===== src/rtl/even_counter_pingpong_ctrl.sv =====
// Command sequencer for the 4-bit even up/down counter: sweeps it ping-pong
// between MIN_VAL and MAX_VAL with a dwell at each end, for LAPS laps.
module even_counter_pingpong_ctrl #(
  parameter int unsigned MAX_VAL = 14,
  parameter int unsigned MIN_VAL = 0,
  parameter int unsigned DWELL   = 2,
  parameter int unsigned LAPS    = 3
) (
  input  logic       clk,
  input  logic       reset,
  input  logic       start,
  input  logic       stop,
  input  logic [3:0] preset,
  input  logic [3:0] count,
  output logic       load,
  output logic       count_en,
  output logic [1:0] c,
  output logic [3:0] data_in,
  output logic [3:0] lap_cnt,
  output logic       busy,
  output logic       done
);

  localparam logic [3:0] MAX4      = MAX_VAL[3:0];
  localparam logic [3:0] MIN4      = MIN_VAL[3:0];
  localparam logic [3:0] LAPS4     = LAPS[3:0];
  localparam logic [3:0] DWELL_END = 4'(DWELL - 1);

  localparam logic [1:0] C_UP   = 2'b00;
  localparam logic [1:0] C_DOWN = 2'b01;
  localparam logic [1:0] C_HOLD = 2'b11;

  typedef enum logic [2:0] {
    S_IDLE,
    S_LOAD,
    S_UP,
    S_TOP,
    S_DOWN,
    S_BOT,
    S_DONE
  } state_t;

  state_t     state;
  state_t     state_nxt;
  logic [3:0] dwell_cnt;
  logic [3:0] dwell_nxt;
  logic [3:0] lap_nxt;

  assign data_in = preset;

  always_comb begin
    state_nxt = state;
    dwell_nxt = dwell_cnt;
    lap_nxt   = lap_cnt;
    if (stop && (state != S_IDLE)) begin
      state_nxt = S_IDLE;
      dwell_nxt = '0;
      lap_nxt   = '0;
    end else begin
      unique case (state)
        S_IDLE, S_DONE: begin
          if (start && !stop) begin
            state_nxt = S_LOAD;
            lap_nxt   = '0;
          end
        end
        S_LOAD: state_nxt = S_UP;
        S_UP: begin
          // count lags the command by one cycle; the counter saturates, so
          // the extra up command issued on detection cannot overshoot
          if (count >= MAX4) begin
            state_nxt = S_TOP;
            dwell_nxt = '0;
          end
        end
        S_TOP: begin
          if (dwell_cnt == DWELL_END) state_nxt = S_DOWN;
          else                        dwell_nxt = dwell_cnt + 4'd1;
        end
        S_DOWN: begin
          if (count <= MIN4) begin
            state_nxt = S_BOT;
            dwell_nxt = '0;
          end
        end
        S_BOT: begin
          if (dwell_cnt == DWELL_END) begin
            lap_nxt   = lap_cnt + 4'd1;
            state_nxt = ((lap_cnt + 4'd1) == LAPS4) ? S_DONE : S_UP;
          end else begin
            dwell_nxt = dwell_cnt + 4'd1;
          end
        end
        default: state_nxt = S_IDLE;
      endcase
    end
  end

  // Outputs are registered from the next state so they line up with state
  // exactly, as if decoded from it.
  always_ff @(posedge clk) begin
    if (!reset) begin
      state     <= S_IDLE;
      dwell_cnt <= '0;
      lap_cnt   <= '0;
      load      <= 1'b0;
      count_en  <= 1'b0;
      c         <= C_HOLD;
      busy      <= 1'b0;
      done      <= 1'b0;
    end else begin
      state     <= state_nxt;
      dwell_cnt <= dwell_nxt;
      lap_cnt   <= lap_nxt;
      load      <= (state_nxt == S_LOAD);
      count_en  <= (state_nxt == S_UP) || (state_nxt == S_TOP) ||
                   (state_nxt == S_DOWN) || (state_nxt == S_BOT);
      busy      <= (state_nxt == S_LOAD) || (state_nxt == S_UP) ||
                   (state_nxt == S_TOP) || (state_nxt == S_DOWN) ||
                   (state_nxt == S_BOT);
      done      <= (state_nxt == S_DONE);
      unique case (state_nxt)
        S_UP:    c <= C_UP;
        S_DOWN:  c <= C_DOWN;
        default: c <= C_HOLD;
      endcase
    end
  end

endmodule


===== config.mk =====
export PLATFORM = ihp-sg13g2
export DESIGN_NAME = even_counter_pingpong_ctrl
export DESIGN_NICKNAME = d
export VERILOG_FILES = /design/src/rtl/even_counter_pingpong_ctrl.sv
export SDC_FILE = /design/constraint.sdc
export NUM_CORES = 1
export LEC_CHECK = 0
export BUFFER_PORTS_ARGS = -buffer_cell sg13g2_buf_2
export CAP_MARGIN = 10
export CELL_PAD_IN_SITES_DETAIL_PLACEMENT = 1
export CELL_PAD_IN_SITES_GLOBAL_PLACEMENT = 1
export CORE_MARGIN = 35
export CORE_UTILIZATION = 25
export CTS_BUF_LIST = sg13g2_buf_8
export DETAILED_ROUTE_END_ITERATION = 10
export GPL_TIMING_DRIVEN = 1
export MAX_ROUTING_LAYER = Metal4
export PLACE_DENSITY = 0.62
export SLEW_MARGIN = 25
export SYNTH_ARGS = -nofsm -noshare
export SYNTH_HDL_FRONTEND = slang
export SYNTH_SLANG_ARGS = --single-unit

===== constraint.sdc =====
create_clock -name clk -period 1.3 [get_ports clk]
set_input_delay 0.065 -clock clk [delete_from_list [all_inputs] [get_ports clk]]
set_output_delay 0.065 -clock clk [all_outputs]
set_load 0.005 [all_outputs]

* After elaboration in Yosys (flattened, before gate mapping) *
Cells that the tools add are included.
Widths: inputs -> output; s select.

word-level totals
  register bits = 17
  bits of input ports = 12
  output and inout port bits = 14

cells by class
  add/sub/neg operators = 2
  order comparisons = 2
  equal/unequal tests = 19
  multiplexer cells = 16
  bitwise operators = 1
  reduce and logical (&&, ||, !) cells = 19

operators by type and width
  kind                 number
  $mux 3               7
  $mux 4               5
  $eq 3x3->1 const B   6
  $pmux 3 s6           1
  $eq 3x2->1 const B   4
  $pmux 4 s3           1
  $ne 2x2->1 const B   5
  $add 4x1->4 const B  2
  $pmux 4 s2           1
  $logic_or 1x1->1     7
  $eq 3x1->1 const B   2
  $reduce_bool 3->1    2
  $reduce_or 2->1      3
  $eq 4x1->1 const B   1
  $eq 4x2->1 const B   1
  $ge 4x4->1 const B   1
  $le 4x1->1 const B   1
  $pmux 2 s2           1
  $reduce_and 4->1     1
  $logic_not 3->1      1
  $reduce_and 3->1     1
  $logic_and 1x1->1    2
  $reduce_bool 2->1    1
  $logic_not 1->1      1
  $not 1->1            1

* Longest topological paths before layout *
Gate-level depths: netlist of run 1.

  word-level depth = 11
  mapped depth = 7
  depth with buffers taken out = 7

* Worst setup path after synthesis of run 1 *
OpenSTA, ideal clock, no wires.

  kind = reg-to-reg
  start = reg state[1]
  end = reg busy
  setup time = 0.126 ns
  arrival = 0.952 ns
  required time = 1.174 ns
  setup slack = 0.222 ns
  stages on the path, launching flop included = 7
  path buffers = 0
  cell sequence = dfrbpq_1 > nand2b_2 > a221oi_1 > or3_2 > nor2_2 > nand3b_1 > nand3b_1

between the ends
  longest elaborated chain between the ends = 9
  elaborated cells between the ends (all ways) = 26
  those cells by class = eq/ne (11); mux (7); reduce/logical (8)

ends and longest elaborated chain
  element                                        RTL line  text
  start, declared                                43        state_t state;
  start signal, assigned                         112       state <= state_nxt;
  $eq 3x3->1 or $logic_not 3->1 (tied branches)  60        unique case (state)
  $reduce_or 2->1                                60
  $pmux 3 s6                                     60
  $mux 3 (*)                                     55        if (stop && (state != S_IDLE)) begin
  $eq 3x1->1 or $eq 3x2->1 (tied branches)       118       busy <= (state_nxt == S_LOAD) || (state_nxt == S_UP) ||
  $logic_or 1x1->1 (2 in a row)                  118
  $logic_or 1x1->1                               119       (state_nxt == S_TOP) || (state_nxt == S_DOWN) ||
  $logic_or 1x1->1 (*)                           119
  end signal, assigned                           118
  end, declared                                  20        output logic busy,

Every way passes the cells marked *; elsewhere a longest branch is shown, timed or not.
A chain may end at the register's enable or synchronous reset.

* Worst setup path in the final report of run 1 *
  start = reg dwell_cnt[0]
  end = reg busy

between the ends
  longest elaborated chain between the ends = 9
  elaborated cells between the ends (all ways) = 14
  those cells by class = eq/ne (6); mux (4); reduce/logical (4)

ends and longest elaborated chain
  element                                   RTL line  text
  start, declared                           45        logic [3:0] dwell_cnt;
  start signal, assigned                    113       dwell_cnt <= dwell_nxt;
  $eq 4x1->1 (*)                            77, 87
  $mux 3 (on tied branches)                 87, 77
  $pmux 3 s6 (*)                            60
  $mux 3 (*)                                55
  $eq 3x1->1 or $eq 3x2->1 (tied branches)  118
  $logic_or 1x1->1 (2 in a row)             118
  $logic_or 1x1->1                          119
  $logic_or 1x1->1 (*)                      119

Marked as above.

==> impl_results.md, run 1 <==
* Mapped cell area at 1722 µm²
* # Taps at 0
* Reg-to-Reg End: busy
* Sum Neg Setup Slack at 0 ns
* Worst hold path type: input port to flop
* Pleak at 271.0 nW
* RSZ-0062 raised after global routing: false
* Final period util at 0.8980
* Placer Congestion at 0.5961
* #FFs+latches synth at 17
* Die width at 153.0 µm
* FF-to-FF setup slack at 0.13 ns
* Core box area at 6554 µm²
* Total GRT Usage at 0.03084
* Clk Latency, worst-skew pair at 0.14 ns
* Antenna violations before repair at 0
* CTS Sinks at 17
* Rows at 21
* Gate power share at 0.064
* Die height at 153.0 µm
* GR Overflow Total at 0
* Crit-path leading delay family: simple AND/OR/NAND/NOR gates
* Status: complete, no violations
* Clock Skew at 0.001553 ns
* Area of the multi-input gates at 805.6 µm²
* Drc violations at 0
* First-pass GRT wire length at 5824 µm
* Routed wire per std cell at 24.59 µm
* Critical Path Start: dwell_cnt[0]
* Worst hold stages at 2
* Syn_area_per_cell at 15.94 µm²
* CTS tree: built
* Initial DRT Pass Iterations at 4
* Htree depth at 2
* Final Non-Filler Cells at 150
* Yosys warns at 1
* Sw Ratio at 0.1652
* Register area share after synthesis at 0.4837
* Largest net degree at the start of global routing at 9
* Pwr dens at 591.2 nW/µm²
* Worst hold start: reset
* Largest stage delay on the critical path at 0.22 ns
* WL Metal4 at 65 µm
* Fin worst setup slack at 0.1326 ns
* Worst Setup Start Kind: flop
* DRT Wirelength at 3688 µm
* Reg2Reg Depth at 6
* Hold_buf cts at 0
* Crit-path cells: nor2b_2 -> and2_1 -> o21ai_1 -> nor3_1 -> or2_1 -> nand3b_1
* Worst setup EP type: flop
* Clock tree buffer depth at 2
* # setup viols final at 0
* Period minus WS final at 1.167 ns
* Relative slew slack at 0.9067
* Max Slew Vio Count at 0
* Wire length on Metal2 at 2058 µm
* Vias at 843
* Synth unique cells at 30
* Max-fanout violation count at 0
* IR drop worst, VDD at 0.007241 V
* Final net count at 161
* Vias/cell at 5.620
* Part of the power in registers at 0.583
* Worst path slowest cell: dfrbpq_1
* FF-to-FF Start: dwell_cnt[0]
* Port Buffers at 17
* Share of cells above drive strength 1 at 0.2067
* Worst-path fanout max at 5
* Place WS at 0.1392 ns
* Metal3 WL at 1564 µm
* CTS Root Cell: buf_8
* Critical Path RT at 1.32 ns
* WHS Endpoint: load
* Fill cells at 489
* Antenna diodes at 0
* Initial drt markers at 43
* Final Hold Fails at 0
* Post-Place Cells at 142
* Die Footprint at 23410 µm²
* WS Path Type: flop to flop
* Clock power share at 0.354
* Crit path buf inv count at 0
* CTS clock-pin slew for the worst setup and hold paths at 0.03 ns
* Max Freq at 0.8566 GHz
* Top-level I/O count at 26
* Starting density of the core at 0.2627
* CTS resizes at 0
* Post-route ant nets at 0
* Post-CTS setup buffers at 0
* DP Wirelength at 2981 µm
* Number of global-route vias before repair at 902
* Max_cap viols at 0
* Crit path DAT at 1.18 ns
* CTS buffer count at 5
* Total chip power at 1.257 mW
* Net Switching at 0.2076 mW
* Int Power at 1.049 mW
* Flip-flop and latch area at 832.8 µm²
* Syn-to-layout area delta at 23.50%
* Worst-margin pin slew at 0.2341 ns
* Mapped Cells at 108
==> power groups by stage <==
stage	Combinational (mW)	Clock (mW)	Sequential, mW
2_1_floorplan	0.0491	0	0.737
3_3_place_gp	0.0799	0	0.739
3_5_place_dp	0.0811	0	0.739
4_1_cts	0.0813	0.461	0.733
5_1_grt	0.0903	0.485	0.734
6_report	0.0799	0.444	0.733
==> final cells by class <==
| type | count | share of cell area |
|---|---|---|
| flip-flops and latches | 17 | 0.3916 |
| tie cells | 17 | 0.05802 |
| repair buffers | 23 | 0.09300 |
| inverters | 6 | 0.01536 |
| clock buffers | 5 | 0.05546 |
| clock inverters | 3 | 0.007679 |
| multi-input cells | 79 | 0.3788 |
==> per-stage QoR <==
step	instance area, µm²	hold WS, ns	utilization
2_1_floorplan	1838	0.1515	-
3_5_place_dp	1992	0.1300	0.3040
6_report	2126	0.1024	0.3245
5_1_grt	2126	0.1007	0.3245
4_1_cts	2126	0.09564	0.3245
3_3_place_gp	1992	0.1300	0.3040
==> registers in the layout, indices dropped and copies added (netlist names) <==
name	cells
busy	1
lap_cnt	4
c	2
state	3
dwell_cnt	4
load	1
done	1
count_en	1
==> cells in the mapped netlist <==
library cell	number	area share
a21oi_1	6	0.032
a221oi_1	1	0.0084
a22oi_1	3	0.019
and2_1	7	0.037
buf_1	4	0.017
buf_4	1	0.0084
dfrbpq_1	17	0.48
inv_1	6	0.019
mux2_2	1	0.012
nand2_1	5	0.021
nand2_2	1	0.0063
nand2b_1	1	0.0053
nand2b_2	2	0.017
nand3_1	4	0.021
nand3b_1	5	0.037
nand4_1	2	0.013
nor2_1	6	0.025
nor2_2	2	0.013
nor2b_1	4	0.021
nor2b_2	1	0.0074
nor3_1	8	0.042
nor4_1	2	0.013
nor4_2	1	0.013
o21ai_1	7	0.037
or2_1	4	0.021
or3_1	2	0.015
or3_2	1	0.0084
or4_1	1	0.0084
tiehi	1	0.0042
xnor2_1	2	0.017
==> cells by family (layout without fill, tap and decap cells) <==
group / after synthesis / in the layout / synth area share
XOR/XNOR: 2 / 2 / 0.01686
other: 1 / 17 / 0.004215
buffers and inverters: 11 / 37 / 0.04426
AO/OA/AOI/OAI: 17 / 17 / 0.09583
multiplexers: 1 / 1 / 0.01159
AND/OR/NAND/NOR: 59 / 59 / 0.3435
flip-flops: 17 / 17 / 0.4837
==> metal layers <==
layer	GRT usage	up-vias	part of all wire
Metal3	0.03499	12	0.42
Metal2	0.05626	380	0.56
Metal5	-	-	0
Metal4	0.0001863	0	0.018
Metal1	-	451	-
==> placed cells by master, fill, tap and decap left out, drive strengths merged <==
cell / netlist / layout
inv: 6 / 9
nor4: 3 / 3
tiehi: 1 / 17
nand3b: 5 / 5
or4: 1 / 1
buf: 5 / 28
nor2b: 5 / 5
nand2b: 3 / 3
xnor2: 2 / 2
nor2: 8 / 8
a21oi: 6 / 6
or2: 4 / 4
a22oi: 3 / 3
nand3: 4 / 4
nand2: 6 / 6
dfrbpq: 17 / 17
or3: 3 / 3
and2: 7 / 7
a221oi: 1 / 1
nand4: 2 / 2
mux2: 1 / 1
nor3: 8 / 8
o21ai: 7 / 7
==> worst max path at each step <==
stage / to / slack [ns] / cells past startpoint
finish: busy / 0.13 / 6
global route: busy / 0.02 / 7
CTS: busy / 0.13 / 7
detailed placement: busy / 0.14 / 7
global placement: busy / 0.12 / 7
floorplan: busy / 0.22 / 6
No activity file was read; power rests on OpenSTA's default activity.
==> run 2, diff against run 1 <==
Settings changed: CORE_UTILIZATION 25 to 40, PLACE_DENSITY 0.62 to 0.88.
Clock period 1.3 ns to 1.16 ns, I/O delays scaled along.
==> run 2 against run 1 <==
Compared with the run above: power is 12% higher; worst hold slack worse by 0.011 ns; critical path depth stayed put; combinational power is 21% higher; global-route usage is 0.73 points higher; first-iteration DRC count is 35% lower; final area is 3.6% higher; sequential power is 12% higher; routed wire length is 2.7% lower; cell count is 5.3% higher; largest power group unchanged.
==> impl_results.md, run 2 (synthesis results as in run 1) <==
* # setup viols final at 0
* Syn-to-layout area delta at 27.92%
* Max_cap viols at 0
* Hold_buf cts at 0
* Worst hold path type: input port to flop
* FF-to-FF setup slack at 0.06 ns
* CTS buffer count at 5
* Fill cells at 283
* Largest net degree at the start of global routing at 9
* Post-Place Cells at 144
* Clock tree buffer depth at 2
* Final Hold Fails at 0
* Die height at 135.6 µm
* Worst-path fanout max at 5
* Initial DRT Pass Iterations at 4
* Period minus WS final at 1.104 ns
* Worst Setup Start Kind: flop
* Initial drt markers at 28
* Antenna violations before repair at 0
* Vias/cell at 5.386
* Clock Skew at 0.002756 ns
* Top-level I/O count at 26
* Worst-margin pin slew at 0.2620 ns
* Final net count at 169
* Commonest non-fill, non-tap cell in the layout: buf_2
* IR drop worst, VDD at 0.002988 V
* Crit path DAT at 1.12 ns
* Routed wire per std cell at 22.72 µm
* Antenna diodes at 0
* Drc violations at 0
* GR Overflow Total at 0
* CTS tree: built
* Post-DP Area at 2007 µm²
* CTS Sinks at 17
* First-pass GRT wire length at 5464 µm
* Share of cells above drive strength 1 at 0.2468
* Clk Latency, worst-skew pair at 0.14 ns
* DP Wirelength at 2834 µm
* Max Freq at 0.9062 GHz
* Final Non-Filler Cells at 158
* DRT Wirelength at 3590 µm
* Max-fanout violation count at 0
* Relative slew slack at 0.8955
* Final period util at 0.9513
* Port Buffers at 17
* Commonest cells after routing, fill and taps aside: buf_2 (19), tiehi (17), dfrbpq_1 (13), buf_1 (12), inv_1 (9)
* Pleak at 102.4 nW
* Post-route ant nets at 0
* Die width at 135.6 µm
* Pwr dens at 639.7 nW/µm²
* CTS clock-pin slew for the worst setup and hold paths at 0.03 ns
* Core box area at 3948 µm²
* Starting density of the core at 0.4361
* Number of global-route vias before repair at 865
* CTS Root Cell: buf_8
* Vias at 851
* Post-Layout Inst Area at 2203 µm²
* Fin Hold WS at 0.09101 ns
* Sum Neg Setup Slack at 0 ns
* Die Footprint at 18390 µm²
* Rows at 16
* Max Slew Vio Count at 0
* WS Path Type: flop to flop
* Total GRT Usage at 0.03815
* # Taps at 0
* Worst setup EP type: flop
* Critical Path RT at 1.17 ns
* Largest regs: dwell_cnt x4, lap_cnt x4, state x3
* Placer Congestion at 0.5883
* Htree depth at 2
* Status: complete, no violations
[run 2: cell types whose count changed in the layout (fill, tap and decap cells not counted), sizes merged]
cell / before / now
buf: 28 / 36
[run 2: layout make-up]
type | count | area [µm²] | area share
clock buffers | 5 | 117.9 | 0.05354
clock inverters | 3 | 16.33 | 0.007414
inverters | 6 | 32.66 | 0.01483
multi-input cells | 79 | 812.9 | 0.3690
flip-flops and latches | 17 | 840.1 | 0.3814
tie cells | 17 | 123.4 | 0.05601
repair buffers | 31 | 259.5 | 0.1178
[run 2: power breakdown]
group	total, mW	switching (mW)	internal, mW
Clock	0.490	0.165	0.325
Sequential	0.823	0.00820	0.814
Combinational	0.0963	0.0541	0.0422
Total	1.41	0.228	1.18
[run 2: what timing repair did]
item | 4_1_cts | 5_1_grt
hold endpoints to repair | 0 | 0
setup buffers | 0 | 6
gates resized for setup | 0 | 8
setup endpoints to repair | 0 | 10
[run 2: metal layers]
layer | GRT usage | wire, µm | up-vias
Metal5 | - | 0 | -
Metal4 | 0 | 81 | 0
Metal3 | 0.03725 | 1345 | 15
Metal2 | 0.07744 | 2163 | 370
Metal1 | - | - | 466
[run 2: path summary, 6_finish.rpt]
kind,to,from,cells after the start
max,dwell_cnt[0],dwell_cnt[0],6
min,load,reset,2
max reg2reg,dwell_cnt[0],dwell_cnt[0],6
min reg2reg,dwell_cnt[1],dwell_cnt[1],2
[run 2: metrics by stage]
step	util	power, mW	setup WS, ns
5_1_grt	0.5579	1.466	-0.03145
3_3_place_gp	0.5083	0.9164	0.07237
3_5_place_dp	0.5083	0.9195	0.02282
4_1_cts	0.5423	1.418	0.01310
6_report	0.5579	1.409	0.05647
2_1_floorplan	-	0.8805	0.08173
[run 2: worst max-delay path: stages, from the launching register on]
cell and delay [ns]:
dfrbpq_2 0.20, nor2b_2 0.15, a221oi_1 0.12, or3_2 0.23, buf_1 0.09, mux2_2 0.13
nor2_1 0.06
